### src/rtl/param_stack_queue_if.sv
// ============================================================================
// Module      : param_stack_queue_if
// Description : Handshake/status bundle for param_stack_queue. Optional
//               peek ports appear when PSQ_PEEK_EN is defined.
// Revision    : 1.0 - initial release
// ============================================================================
`default_nettype none

interface param_stack_queue_if #(
    parameter int WIDTH = 8,
    parameter int DEPTH = 4
);
    localparam int CW = $clog2(DEPTH + 1);

    logic             push;
    logic             pop;
    logic             mode;
    logic [WIDTH-1:0] din;
    logic [WIDTH-1:0] dout;
    logic             dout_valid;
    logic [CW-1:0]    count;
    logic             full;
    logic             empty;
    logic             overflow;
    logic             underflow;
`ifdef PSQ_PEEK_EN
    logic [WIDTH-1:0] peek;
    logic [WIDTH-1:0] peek_deep;
`endif

    modport master (
        output push, pop, mode, din,
        input  dout, dout_valid, count, full, empty, overflow, underflow
`ifdef PSQ_PEEK_EN
        , input peek, peek_deep
`endif
    );

    modport slave (
        input  push, pop, mode, din,
        output dout, dout_valid, count, full, empty, overflow, underflow
`ifdef PSQ_PEEK_EN
        , output peek, peek_deep
`endif
    );
endinterface

`default_nettype wire

### src/rtl/param_stack_queue.sv
// ============================================================================
// Module      : param_stack_queue
// Description : DEPTH x WIDTH store with runtime LIFO/FIFO pop discipline.
//               Define PSQ_PEEK_EN to add combinational peek/peek_deep.
// Revision    : 1.0 - initial release
// ============================================================================
`default_nettype none

module param_stack_queue #(
    parameter int WIDTH = 8,
    parameter int DEPTH = 4
) (
    input  wire logic          clk,
    input  wire logic          rstn,
    param_stack_queue_if.slave bus
);
    localparam int CW = $clog2(DEPTH + 1);
    localparam logic [CW-1:0] c_depth = CW'(DEPTH);

    logic [WIDTH-1:0] r_mem [DEPTH];
    logic [CW-1:0]    r_count;
    logic [WIDTH-1:0] r_dout;
    logic             r_dout_valid;
    logic             r_overflow;
    logic             r_underflow;

    logic [WIDTH-1:0] w_mem_nxt [DEPTH];
    logic [CW-1:0]    w_count_nxt;
    logic [WIDTH-1:0] w_dout_nxt;
    logic             w_valid_nxt;
    logic             w_ovf_nxt;
    logic             w_unf_nxt;
    logic             w_empty;
    logic             w_full;
    logic [CW-1:0]    w_top;
    logic [WIDTH-1:0] w_newest;

    assign w_empty = (r_count == '0);
    assign w_full  = (r_count == c_depth);
    assign w_top   = r_count - CW'(1);

    always_comb begin
        w_newest = '0;
        for (int i = 0; i < DEPTH; i++) begin
            if (CW'(i) == w_top) begin
                w_newest = r_mem[i];
            end
        end
    end

    always_comb begin
        w_mem_nxt   = r_mem;
        w_count_nxt = r_count;
        w_dout_nxt  = r_dout;
        w_valid_nxt = 1'b0;
        w_ovf_nxt   = 1'b0;
        w_unf_nxt   = 1'b0;

        if (bus.push && bus.pop) begin
            w_valid_nxt = 1'b1;
            if (w_empty) begin
                w_dout_nxt = bus.din;
            end else begin
                w_dout_nxt = bus.mode ? r_mem[0] : w_newest;
                if (bus.mode) begin
                    for (int i = 0; i < DEPTH - 1; i++) begin
                        w_mem_nxt[i] = r_mem[i+1];
                    end
                    w_mem_nxt[DEPTH-1] = '0;
                end
                // Both disciplines end with din occupying the newest slot
                for (int i = 0; i < DEPTH; i++) begin
                    if (CW'(i) == w_top) begin
                        w_mem_nxt[i] = bus.din;
                    end
                end
            end
        end else if (bus.push) begin
            if (w_full) begin
                w_ovf_nxt = 1'b1;
            end else begin
                for (int i = 0; i < DEPTH; i++) begin
                    if (CW'(i) == r_count) begin
                        w_mem_nxt[i] = bus.din;
                    end
                end
                w_count_nxt = r_count + CW'(1);
            end
        end else if (bus.pop) begin
            if (w_empty) begin
                w_unf_nxt = 1'b1;
            end else begin
                w_valid_nxt = 1'b1;
                w_count_nxt = w_top;
                w_dout_nxt  = bus.mode ? r_mem[0] : w_newest;
                if (bus.mode) begin
                    for (int i = 0; i < DEPTH - 1; i++) begin
                        w_mem_nxt[i] = r_mem[i+1];
                    end
                    w_mem_nxt[DEPTH-1] = '0;
                end
                for (int i = 0; i < DEPTH; i++) begin
                    if (CW'(i) == w_top) begin
                        w_mem_nxt[i] = '0;
                    end
                end
            end
        end
    end

    always_ff @(posedge clk or negedge rstn) begin
        if (!rstn) begin
            for (int i = 0; i < DEPTH; i++) begin
                r_mem[i] <= '0;
            end
            r_count      <= '0;
            r_dout       <= '0;
            r_dout_valid <= 1'b0;
            r_overflow   <= 1'b0;
            r_underflow  <= 1'b0;
        end else begin
            r_mem        <= w_mem_nxt;
            r_count      <= w_count_nxt;
            r_dout       <= w_dout_nxt;
            r_dout_valid <= w_valid_nxt;
            r_overflow   <= w_ovf_nxt;
            r_underflow  <= w_unf_nxt;
        end
    end

    assign bus.dout       = r_dout;
    assign bus.dout_valid = r_dout_valid;
    assign bus.count      = r_count;
    assign bus.full       = w_full;
    assign bus.empty      = w_empty;
    assign bus.overflow   = r_overflow;
    assign bus.underflow  = r_underflow;

`ifdef PSQ_PEEK_EN
    logic [CW-1:0]    w_top2;
    logic [WIDTH-1:0] w_below_newest;

    assign w_top2 = r_count - CW'(2);

    always_comb begin
        w_below_newest = '0;
        for (int i = 0; i < DEPTH; i++) begin
            if (CW'(i) == w_top2) begin
                w_below_newest = r_mem[i];
            end
        end
    end

    assign bus.peek      = w_empty ? '0 : (bus.mode ? r_mem[0] : w_newest);
    assign bus.peek_deep = (r_count < CW'(2)) ? '0
                         : (bus.mode ? r_mem[1] : w_below_newest);
`endif

endmodule

`default_nettype wire

### src/flat_wrapper.sv
// flat-port wrapper written by rule: the top's interface ports become plain ports
module param_stack_queue_flat 
#(
    parameter int WIDTH = 8,
    parameter int DEPTH = 4
)
  (clk, rstn, bus_push, bus_pop, bus_mode, bus_din, bus_dout, bus_dout_valid, bus_count, bus_full, bus_empty, bus_overflow, bus_underflow);
  param_stack_queue_if #(.WIDTH(WIDTH), .DEPTH(DEPTH)) bus_i ();
  input  wire logic clk;
  input  wire logic rstn;
  input wire logic [$bits(bus_i.push)-1:0] bus_push;
  input wire logic [$bits(bus_i.pop)-1:0] bus_pop;
  input wire logic [$bits(bus_i.mode)-1:0] bus_mode;
  input wire logic [$bits(bus_i.din)-1:0] bus_din;
  output wire logic [$bits(bus_i.dout)-1:0] bus_dout;
  output wire logic [$bits(bus_i.dout_valid)-1:0] bus_dout_valid;
  output wire logic [$bits(bus_i.count)-1:0] bus_count;
  output wire logic [$bits(bus_i.full)-1:0] bus_full;
  output wire logic [$bits(bus_i.empty)-1:0] bus_empty;
  output wire logic [$bits(bus_i.overflow)-1:0] bus_overflow;
  output wire logic [$bits(bus_i.underflow)-1:0] bus_underflow;
  assign bus_i.push = bus_push;
  assign bus_i.pop = bus_pop;
  assign bus_i.mode = bus_mode;
  assign bus_i.din = bus_din;
  assign bus_dout = bus_i.dout;
  assign bus_dout_valid = bus_i.dout_valid;
  assign bus_count = bus_i.count;
  assign bus_full = bus_i.full;
  assign bus_empty = bus_i.empty;
  assign bus_overflow = bus_i.overflow;
  assign bus_underflow = bus_i.underflow;
  param_stack_queue #(.WIDTH(WIDTH), .DEPTH(DEPTH)) u_core (.clk(clk), .rstn(rstn), .bus(bus_i));
endmodule
### config.mk
export PLATFORM = asap7
export DESIGN_NAME = param_stack_queue_flat
export DESIGN_NICKNAME = d
export VERILOG_FILES = /design/src/rtl/param_stack_queue_if.sv /design/src/rtl/param_stack_queue.sv /design/src/flat_wrapper.sv
export SDC_FILE = /design/constraint.sdc
export NUM_CORES = 1
export LEC_CHECK = 0
export BUFFER_PORTS_ARGS = -buffer_cell BUFx3_ASAP7_75t_R
export CAP_MARGIN = 5
export CORE_ASPECT_RATIO = 0.8
export CORE_MARGIN = 2
export CORE_UTILIZATION = 25
export CORNER = WC
export DETAILED_ROUTE_END_ITERATION = 6
export PLACE_DENSITY = 0.42
export RECOVER_POWER = 100
export SLEW_MARGIN = 40
export SYNTH_ARGS = -nofsm -noshare
export SYNTH_HDL_FRONTEND = slang
export SYNTH_SLANG_ARGS = --single-unit
export TNS_END_PERCENT = 20
### constraint.sdc
# times in ps, capacitances in fF
create_clock -name clk -period 535 [get_ports clk]
set_clock_uncertainty 20 [all_clocks]
set_input_delay 160.5 -clock clk [delete_from_list [all_inputs] [get_ports clk]]
set_output_delay 160.5 -clock clk [all_outputs]
set_load 0.5 [all_outputs]
* After elaboration in Yosys (flattened, before gate mapping)
Index checks and enable logic that the tools add are counted.
** Word-level totals
- Word-level logic and storage cells :: 85
- Register bits :: 46
** Cells by class
- Equal/unequal tests :: 17
- Bitwise logic cells :: 1
- Add/sub/neg operators :: 2
- Muxes and demuxes :: 44
- Reduce and logical (&&, ||, !) cells :: 12
** Operators by type and width (number)
- $mux 32 :: 7
- $mux 8 :: 22
- $reduce_and 5->1 :: 4
- $eq 2x3->1 const A :: 4
- $mux 3 :: 4
- $ne 3x1->1 const B :: 4
- $mux 1 :: 11
- $eq 1x3->1 const A :: 2
- $logic_not 3->1 :: 2
- $ne 2x2->1 const B :: 3
- $ne 2x1->1 const B :: 2
- $reduce_and 4->1 :: 1
- $reduce_bool 2->1 :: 2
- $add 3x1->3 const B :: 1
- $eq 3x3->1 const B :: 1
- $ne 3x2->1 const B :: 1
- $reduce_and 3->1 :: 1
- $reduce_bool 3->1 :: 1
- $sub 3x1->3 const B :: 1
- $logic_and 1x1->1 :: 1
- $not 1->1 :: 1

* Logic depth before layout (Yosys ltp)
Gate-level depths: netlist (run 1).
- Depth in word-level cells :: 11
- Gate-level depth with buffers :: 8

* Least setup slack after synthesis (run 1)
No wires, ideal clock.
- Path type :: input to register
- Start point :: in bus_push
- End point :: reg u_core.r_dout[7], in the netlist u_core.bus.dout[7]
- Library setup time :: 38.8 ps
- Setup slack :: 54.2 ps
- Stages on the path :: 7
- Arrival :: 422.0 ps
- Cell sequence :: BUFx3 -> INVx2 -> OR3x1 -> BUFx6f -> OA211x2 -> OA211x2 -> OAI22x1
** On the way
- Word-level cells in the longest chain between the ends :: 3
** RTL lines
- from (decl) :: line flat_wrapper.sv:11 : input wire logic [$bits(bus_i.push)-1:0] bus_push;
- $logic_and 1x1->1 :: line param_stack_queue.sv:59 : if (bus.push && bus.pop) begin
- $ne 2x1->1 (no source line) or $reduce_bool 2->1 (tied branches)
- $reduce_and 3->1 (no source line)
- to (signal assigned) :: line param_stack_queue.sv:124 : r_dout <= w_dout_nxt;
- to (decl) :: line param_stack_queue.sv:22 : logic [WIDTH-1:0] r_dout;
Parallel ways exist; a longest one is shown, timed or not.
A chain may end at the register's enable or synchronous reset.

* Worst setup path after layout (run 1)
- Start point :: reg u_core.r_count[0], in the netlist u_core.bus.count[0]
- End point :: out bus_full
** On the way
- Word-level cells in the longest chain between the ends :: 1
** RTL lines
- from (decl) :: line param_stack_queue.sv:21 : logic [CW-1:0] r_count;
- from (signal assigned) :: line param_stack_queue.sv:123 : r_count <= w_count_nxt;
- $eq 3x3->1 :: line param_stack_queue.sv:39 : assign w_full = (r_count == c_depth);
- to (decl) :: line flat_wrapper.sv:18 : output wire logic [$bits(bus_i.full)-1:0] bus_full;
Every way passes these cells.

==> reports/qor.csv, run 1 <==
stage,metric,value,unit
detailed_routing,drc_errors,0,
sta,post-route-min-period,532,ps
clock_tree,clockBufferDepth,2,
clock_tree,clk_pin_slew,41,ps
die,io_pins,29,
clock_tree,insertion_delay,84,ps
logic_synthesis,synth.most_common_cell,DFFASRHQNx1,
hold_path,hp-class,input pin to async pin,
detailed_routing,drt-initial-drc-count,80,
die,start_util,25.7,%
logic_synthesis,ys_types,33,
flow_run,maxCapViolCount,0,
logic_synthesis,async_flop_share,100,%
logic_synthesis,synth_top_area_share,41.3,%
die,std_cell_rows,42,
logic_synthesis,synth_flop_cell,DFFASRHQNx1,
clock_tree,h-tree-depth,2,
grt,grt_use_total,4.40,%
placement,place_area,47.1,sq um
power_and_ir_drop,power_density,7610,nW/um^2
logic_synthesis,seq_area_frac_synth,41.3,%
sta,worstMarginPinSlew,164,ps
power_and_ir_drop,totalPowerFinal,0.366,mW
worst_setup_path,cp-start-kind,flip-flop,
detailed_routing,vias,3104,
grt,grt_pass1_wl,1610,microns
grt,grt_pass1_vias,2642,
cells_and_area,nets,367,
sta,clock.fmax,1.88,GHz
sta,hold_viol_final,0,
die,coreArea,164,sq um
worst_setup_path,rr_worst_depth,7,
die,fp.dieW,18.5,microns
power_and_ir_drop,cellLeakagePower,433,nW
cells_and_area,area_growth,14.0,%
logic_synthesis,avgSynthCellArea,0.147,sq um
detailed_routing,routed_wl,1070,microns
detailed_routing,wl_m2,535,microns
logic_synthesis,ys_top_cells_by_area,"DFFASRHQNx1, OAI22x1, OA22x2",
grt,grt_max_degree,47,
cells_and_area,drive_above_1_share,32.7,%
grt,overflow,0,
status,status,"finished, final reports clean",
detailed_routing,wl_m3,418,microns
cells_and_area,diodes,0,
worst_setup_path,worst-path-max-fanout,6,
logic_synthesis,synth_area,42.2,sq um
clock_tree,numCtsBuffers,5,
clock_tree,cts_root_buf,BUFx4,
worst_setup_path,r2r_start,u_core.bus.count[1],
detailed_routing,first_pass_iters,3,
logic_synthesis,synth_cells,288,
placement,dp_hpwl,813,microns
placement,io_buffers,28,
sta,setup_violations,0,
worst_setup_path,r2r_slack,64,ps
power_and_ir_drop,irDropWorstVdd,1600,uV
logic_synthesis,ys_warn_count,1,
sta,max-slew-margin-rel,48.8,%
clock_tree,cts.sinks,46,
worst_setup_path,r2r_end,u_core.bus.dout[7],
sta,drv_slew,0,
die,die-area,289,sq um
die,die_h,15.6,microns
logic_synthesis,synthTopCellsByCount,"DFFASRHQNx1, INVx1, OAI22x1, BUFx2, OA22x2",
detailed_routing,wl_m4,101,microns
worst_setup_path,cp.required,355,ps
sta,rsz0062_at_grt,yes,
clock_tree,postCtsHoldBufs,0,
worst_setup_path,timing_worst_setup_path_type,flip-flop to output pin,
detailed_routing,postRouteAntennaNets,0,
cells_and_area,finalInstanceArea,48.1,sq um
placement,gp_congestion,0.558,
detailed_routing,post_drt_wl_per_cell,2.43,microns
sta,fin_crit_sh,99.5,%
worst_setup_path,arrival,352,ps
clock_tree,cts_tree,done,
detailed_routing,via_per_inst,7.07,
logic_synthesis,ys_ff_latch,46,
worst_setup_path,crit_path_end_kind,output pin,
logic_synthesis,post-synth-top-area-cell,DFFASRHQNx1,
-- critical path, cell delays in order, from the launching register on --
cell	delay, ps
DFFASRHQNx1	106
BUFx3	44
NAND2x1	24
OR2x6	42
INVx2	20
BUFx3	29
-- layout by cell type, fill, tap and decap left out, types with 5 or more instances in the layout --
| cell type | count |
|---|---|
| AO21x1 | 19 |
| BUFx3 | 19 |
| AO22x2 | 7 |
| OAI22x1 | 29 |
| INVx1 | 33 |
| DFFASRHQNx1 | 46 |
| AND2x2 | 6 |
| OA22x2 | 20 |
| OA21x2 | 11 |
| AO32x1 | 14 |
| OA211x2 | 7 |
| OR3x1 | 7 |
| BUFx4 | 5 |
| TIEHIx1 | 46 |
| NAND2x1 | 19 |
| OAI21x1 | 6 |
| AND3x1 | 6 |
| BUFx2 | 26 |
-- per-layer routing --
layer | GRT usage, % | part of all wire [%] | vias to the layer above
M1 | - | - | 1129
M2 | 12.3 | 50 | 1773
M3 | 6.82 | 39 | 190
M4 | 1.87 | 9.5 | 12
M5 | 0.695 | 1.1 | 0
M6 | 0 | 0 | 0
M7 | 0 | 0 | -
-- layout make-up --
cell class | instances | area, sq um
repair buffers | 44 | 3.53
clock inverters | 1 | 0.0729
flip-flops and latches | 46 | 17.4
well taps | 84 | 2.45
clock buffers | 7 | 0.656
multi-input cells | 174 | 20.3
inverters | 37 | 1.68
fillers | 778 | 116
tie cells | 46 | 2.01
-- report_power, final --
| group | internal, mW | leakage, nW | switching, mW |
|---|---|---|---|
| logic | 0.0851 | 329 | 0.0960 |
| clock network | 0.0167 | 11.2 | 0.0268 |
| registers | 0.112 | 93.7 | 0.0289 |
| total | 0.214 | 433 | 0.152 |
-- worst max path at each step --
stage	cells past startpoint	slack (ps)	to	from
detailed placement	6	34	u_core.bus.dout[7]	bus_push
global route	3	-15	bus_empty	u_core.bus.count[2]
global placement	6	36	u_core.bus.dout[7]	bus_mode
floorplan	7	54	u_core.bus.dout[7]	bus_push
finish	5	3	bus_full	u_core.bus.count[0]
CTS	3	-12	bus_count[0]	u_core.bus.count[0]
-- registers in the layout (all words and copies together) (netlist names) --
signal / flops
u_core.r_mem: 32
u_core.bus.dout: 8
u_core.bus.count: 3
u_core.bus.dout_valid: 1
u_core.bus.overflow: 1
u_core.bus.underflow: 1
-- metrics by stage --
| stage | setup slack, ps | hold WS [ps] | util [%] | setup TNS [ps] | cells |
|---|---|---|---|---|---|
| 3_5_place_dp | 34.2 | 63.8 | 28.7 | 0 | 426 |
| 2_1_floorplan | 54.2 | 59.2 | - | 0 | 333 |
| 4_1_cts | -11.9 | 63.3 | 29.3 | -12.7 | 436 |
| 6_report | 2.71 | 53.8 | 29.3 | 0 | 439 |
| 5_1_grt | -14.6 | 52.9 | 29.3 | -32.8 | 439 |
| 3_3_place_gp | 35.6 | 62.9 | 28.7 | 0 | 426 |
-- cell families (layout without fill, tap and decap cells) --
group	count (synthesis)	after routing	synth area share [%]
xor+xnor	1	1	0.380
flops	46	46	41.3
buf+inv	67	89	10.7
compound gates	121	121	36.0
simple gates	52	52	11.5
other cells	1	46	0.104
-- repair_timing --
action                                 4_1_cts  5_1_grt
gates resized for setup                      3        0
setup endpoints to repair                    5        4
pin swaps                                    2        0
gates cloned                                 0        0
endpoints found under the hold margin        0        0
setup buffers                                2        1
Note: power is estimated with default switching activity, not from simulation.
==> run 2: changes to the inputs <==
Clock period 535 ps to 525 ps, I/O delays scaled along.
==> reports/qor.csv, run 2 (synthesized netlist as in run 1, its figures left out) <==
stage,metric,value,unit,change
cells_and_area,regMostFlops,u_core.r_mem,,
power_and_ir_drop,p_int,0.227,mW,+6.1%
worst_setup_path,rr_worst_depth,6,,-1
placement,gp_congestion,0.568,,+1.7%
power_and_ir_drop,irDropWorstVdd,1390,uV,-13%
worst_setup_path,cp-start-kind,flip-flop,,
power_and_ir_drop,combinationalPowerShare,48.8,%,-0.8 points
cells_and_area,drive_above_1_share,33.1,%,+0.47 points
grt,grt_use_total,4.46,%,+0.068 points
clock_tree,numCtsBuffers,5,,unchanged
die,die-area,289,sq um,unchanged
sta,hold_viol_final,0,,unchanged
cells_and_area,nets,371,,+1.1%
worst_setup_path,crit_path_end_kind,output pin,,
placement,io_buffers,28,,unchanged
placement,dp_hpwl,827,microns,+1.7%
cells_and_area,finalInstanceArea,48.7,sq um,+1.2%
detailed_routing,drc_errors,0,,unchanged
placement,place_area,47.3,sq um,+0.31%
cells_and_area,fin_util,29.7,%,+0.36 points
power_and_ir_drop,seqPwrFrac,37.5,%,-1.1 points
cells_and_area,fin_cells,443,,+0.91%
die,die_h,15.6,microns,unchanged
flow_run,maxCapViolCount,0,,unchanged
detailed_routing,first_pass_iters,4,,+1
detailed_routing,postRouteAntennaNets,0,,unchanged
sta,post-route-min-period,521,ps,
worst_setup_path,timing_worst_setup_path_type,flip-flop to output pin,,
placement,dp.cells,428,,+0.47%
detailed_routing,routed_wl,1090,microns,+1.9%
sta,whs,45.5,ps,-8.37 ps
cells_and_area,diodes,0,,unchanged
clock_tree,cts_root_buf,BUFx4,,
worst_setup_path,r2r_slack,58,ps,-6 ps
die,fp.dieW,18.5,microns,unchanged
sta,drv_slew,0,,unchanged
sta,max-slew-margin-rel,49.0,%,+0.20 points
power_and_ir_drop,power_density,7890,nW/um^2,+3.8%
power_and_ir_drop,switching_share,40.8,%,-0.60 points
sta,fin_tns_setup,0,ps,unchanged
die,std_cell_rows,42,,unchanged
clock_tree,insertion_delay,85,ps,about the same
worst_setup_path,cp.required,348,ps,-7 ps
detailed_routing,post_drt_wl_per_cell,2.46,microns,+0.95%
status,status,"finished, final reports clean",,
worst_setup_path,cpPeakStageDelay,98,ps,-8 ps
placement,post-place-ws,28.1,ps,-6.11 ps
grt,overflow,0,,unchanged
worst_setup_path,arrival,344,ps,-8 ps
die,coreArea,164,sq um,unchanged
cells_and_area,final_cell_mix,"DFFASRHQNx1, TIEHIx1, INVx1, OAI22x1, BUFx2",,
detailed_routing,vias,3174,,+2.3%
sta,worstMarginPinSlew,163,ps,-0.642 ps
grt,use_m4,1.57,%,-0.30 points
clock_tree,clockBufferDepth,2,,unchanged
worst_setup_path,r2r_start,u_core.bus.count[0],,
grt,use_m3,7.03,%,+0.21 points
grt,grt_pass1_vias,2691,,+1.9%
grt,busiest_layer,M2,,
hold_path,hp-class,input pin to async pin,,
worst_setup_path,crit_chain,"BUFx6f, NAND2x1, OR2x6, INVx2, BUFx3",,
grt,grt_pass1_wl,1630,microns,+1.1%
sta,fin_crit_sh,99.3,%,
clock_tree,cts_tree,done,,
worst_setup_path,r2r_end,u_core.r_mem[10],,
power_and_ir_drop,totalPowerFinal,0.385,mW,+5.1%
grt,gr-usage-m2,12.6,%,+0.35 points
sta,rsz0062_at_grt,yes,,
grt,grt_max_degree,47,,unchanged
clock_tree,clk_pin_slew,39,ps,-2 ps
clock_tree,h-tree-depth,2,,unchanged
worst_setup_path,worst-path-max-fanout,8,,+2
die,io_pins,29,,unchanged
detailed_routing,drt-initial-drc-count,84,,+5.0%
worst_setup_path,critPathSlowestCell,DFFASRHQNx1,,
cells_and_area,largest_register_ff_count,32,,unchanged
cells_and_area,area_growth,15.4,%,
sta,setup_violations,0,,unchanged
sta,setup_ws,3.85,ps,+1.14 ps
clock_tree,cts.sinks,46,,unchanged
detailed_routing,via_per_inst,7.16,,+1.3%
power_and_ir_drop,p_clk_share,13.7,%,+1.8 points
sta,clock.fmax,1.92,GHz,
die,start_util,25.7,%,unchanged
power_and_ir_drop,cellLeakagePower,447,nW,+3.1%
power_and_ir_drop,p_switching,0.157,mW,+3.5%
-- run 2: cell types whose count changed in the layout (fill, tap and decap cells not counted), sizes merged --
| cell | delta |
|---|---|
| BUF | +4 |
-- run 2: what timing repair did --
| item | 4_1_cts | 5_1_grt |
|---|---|---|
| pin swaps | 0 | 1 |
| gates cloned | 0 | 0 |
| endpoints found under the setup margin | 3 | 3 |
| hold buffers | 0 | 0 |
| setup buffers | 5 | 0 |
| resized for setup | 3 | 2 |
-- run 2: final cells by class --
cell class,instances,area (sq um)
clock buffers,7,0.860
clock inverters,1,0.102
fillers,791,115
inverters,37,1.66
multi-input cells,174,20.3
flip-flops and latches,46,17.4
well taps,84,2.45
tie cells,46,2.01
repair buffers,48,3.91
-- run 2: power groups by stage --
stage               logic [mW]  registers [mW]  clock network, mW
global placement         0.184           0.150                  0
detailed placement       0.184           0.149                  0
CTS                      0.192           0.144             0.0541
finish                   0.188           0.144             0.0526
floorplan                0.165           0.140                  0
global route             0.198           0.147             0.0561
-- run 2: metal layers --
layer  share of wire, %  wire length, microns
M2                   51                   559
M3                   40                   436
M4                  7.4                    80
M5                  1.0                    11
M6                    0                     0
M7                    0                     0
-- run 2: critical path, delay by kind of cell, from the launching register on --
family	cells	cell delay (ps)
buffers and inverters	3	89
AND/OR/NAND/NOR	2	70
flip-flops	1	98
-- run 2: how the worst max path moves through the flow --
stage / endpoint / slack, ps / startpoint / depth (start not counted)
finish: bus_full / 4 / u_core.bus.count[1] / 5
global route: bus_full / -5 / u_core.bus.count[1] / 5
CTS: bus_count[2] / 2 / u_core.bus.count[2] / 3
detailed placement: u_core.bus.dout[7] / 28 / bus_push / 6
global placement: u_core.bus.dout[7] / 31 / bus_mode / 6
floorplan: u_core.bus.dout[7] / 47 / bus_push / 7
==> run 3: changes to the inputs <==
Settings changed: GPL_TIMING_DRIVEN set to 0.
==> reports/qor.csv, run 3 (synthesized netlist as in run 1, its figures left out) <==
stage,metric,value,unit,change
clock_tree,h-tree-depth,2,,unchanged
detailed_routing,drc_errors,0,,unchanged
worst_setup_path,worst-path-max-fanout,5,,-3
sta,clock.fmax,1.95,GHz,+1.4%
clock_tree,clk_pin_slew,39,ps,about the same
grt,grt_use_total,4.69,%,+0.23 points
die,fp.dieW,18.5,microns,unchanged
clock_tree,cts_tree,done,,
grt,grt_pass1_vias,2770,,+2.9%
placement,gp_congestion,0.564,,-0.70%
cells_and_area,multi_input_area,20.3,sq um,unchanged
sta,worstMarginPinSlew,165,ps,+2.12 ps
worst_setup_path,cp.required,348,ps,about the same
die,die-area,289,sq um,unchanged
cells_and_area,area_growth,19.6,%,
worst_setup_path,crit_path_end_kind,output pin,,
detailed_routing,via_per_inst,7.01,,-2.1%
grt,grt_pass1_wl,1700,microns,+4.8%
clock_tree,insertion_delay,84,ps,about the same
cells_and_area,final_cell_mix,"DFFASRHQNx1, TIEHIx1, BUFx2, INVx1, OAI22x1",,
cells_and_area,fin_cells,461,,+4.1%
die,io_pins,29,,unchanged
power_and_ir_drop,cellLeakagePower,490,nW,+9.7%
placement,place_area,49.0,sq um,+3.7%
die,coreArea,164,sq um,unchanged
sta,post-route-min-period,514,ps,-7.07 ps
worst_setup_path,arrival,337,ps,-7 ps
cells_and_area,nets,389,,+4.9%
sta,setup_violations,0,,unchanged
hold_path,hp-class,input pin to async pin,,
placement,dp_hpwl,848,microns,+2.6%
sta,drv_slew,0,,unchanged
die,die_h,15.6,microns,unchanged
detailed_routing,post_drt_wl_per_cell,2.48,microns,+0.78%
sta,max-slew-margin-rel,48.4,%,-0.66 points
power_and_ir_drop,totalPowerFinal,0.405,mW,+5.2%
grt,grt_max_degree,47,,unchanged
detailed_routing,postRouteAntennaNets,0,,unchanged
grt,overflow,0,,unchanged
clock_tree,cts.sinks,46,,unchanged
cells_and_area,finalInstanceArea,50.5,sq um,+3.7%
detailed_routing,drt-initial-drc-count,83,,-1.2%
cells_and_area,regMostFlops,u_core.r_mem,,
sta,fin_crit_sh,97.9,%,-1.3 points
cells_and_area,drive_above_1_share,36.6,%,+3.5 points
sta,setup_ws,10.9,ps,+7.07 ps
sta,rsz0062_at_grt,no,,
power_and_ir_drop,power_density,8010,nW/um^2,+1.4%
detailed_routing,first_pass_iters,4,,unchanged
cells_and_area,fill_cells,788,,-0.38%
cells_and_area,largest_register_ff_count,32,,unchanged
placement,post-place-ws,11.4,ps,-16.7 ps
detailed_routing,routed_wl,1140,microns,+4.9%
cells_and_area,seqCellArea,17.4,sq um,unchanged
clock_tree,numCtsBuffers,5,,unchanged
status,status,"finished, final reports clean",,
placement,dp.cells,444,,+3.7%
sta,hold_viol_final,0,,unchanged
placement,io_buffers,27,,-3.6%
worst_setup_path,cp-start-kind,flip-flop,,
detailed_routing,vias,3233,,+1.9%
sta,fin_tns_setup,0,ps,unchanged
cells_and_area,fin_util,30.8,%,+1.1 points
sta,whs,45.1,ps,-0.380 ps
die,std_cell_rows,42,,unchanged
clock_tree,clockBufferDepth,2,,unchanged
worst_setup_path,timing_worst_setup_path_type,flip-flop to output pin,,
power_and_ir_drop,irDropWorstVdd,1830,uV,+32%
flow_run,maxCapViolCount,0,,unchanged
die,start_util,25.7,%,unchanged
clock_tree,cts_root_buf,BUFx4,,
cells_and_area,diodes,0,,unchanged
## run 3: layer usage
metal  GRT usage, %  share of wire, %  wire (microns)
M7                0                 0               0
M6                0                 0               0
M5            0.695               1.1              13
M4             2.11               9.6             109
M3             7.46                40             452
M2             12.8                50             565
## run 3: repair_timing
action | in CTS | in global routing
setup endpoints to repair | 3 | 3
setup buffers | 5 | 3
pin swaps | 1 | 0
gates resized for setup | 8 | 1
hold buffers | 0 | 0
## run 3: layout make-up
cell class,count,area share [%]
Multi-Input combinational cell,174,40.2
Sequential cell,46,34.5
Timing Repair Buffer,37,6.06
Buffer,29,5.11
Tap cell,84,4.85
Tie cell,46,3.98
Inverter,37,3.41
Clock buffer,8,1.90
## run 3: worst paths after layout
path | startpoint | to | slack [ps] | cells past startpoint
setup / recovery | u_core.bus.count[0] | bus_full | 11 | 5
hold / removal | rstn | u_core.bus.underflow | 45 | 1
setup reg to reg | u_core.bus.count[1] | u_core.r_mem[18] | 34 | 8
hold reg to reg | u_core.bus.dout[0] | u_core.bus.dout[0] | 63 | 1
max in group asynchronous | rstn | u_core.r_mem[7] | 214 | 3
min in group clk | u_core.bus.dout[0] | u_core.bus.dout[0] | 63 | 1
## run 3: critical path: stages (launching register included)
cell and delay [ps]:
DFFASRHQNx1 98, BUFx12 48, NAND2x1 25, OR2x6 39, INVx3 14, BUFx3 27
## run 3: report_power, final
group | total (mW) | leakage [nW] | internal, mW | switching (mW)
combinational | 0.209 | 380 | 0.104 | 0.105
clock | 0.0524 | 16.7 | 0.0262 | 0.0262
sequential | 0.143 | 93.7 | 0.114 | 0.0284
total | 0.405 | 490 | 0.244 | 0.160
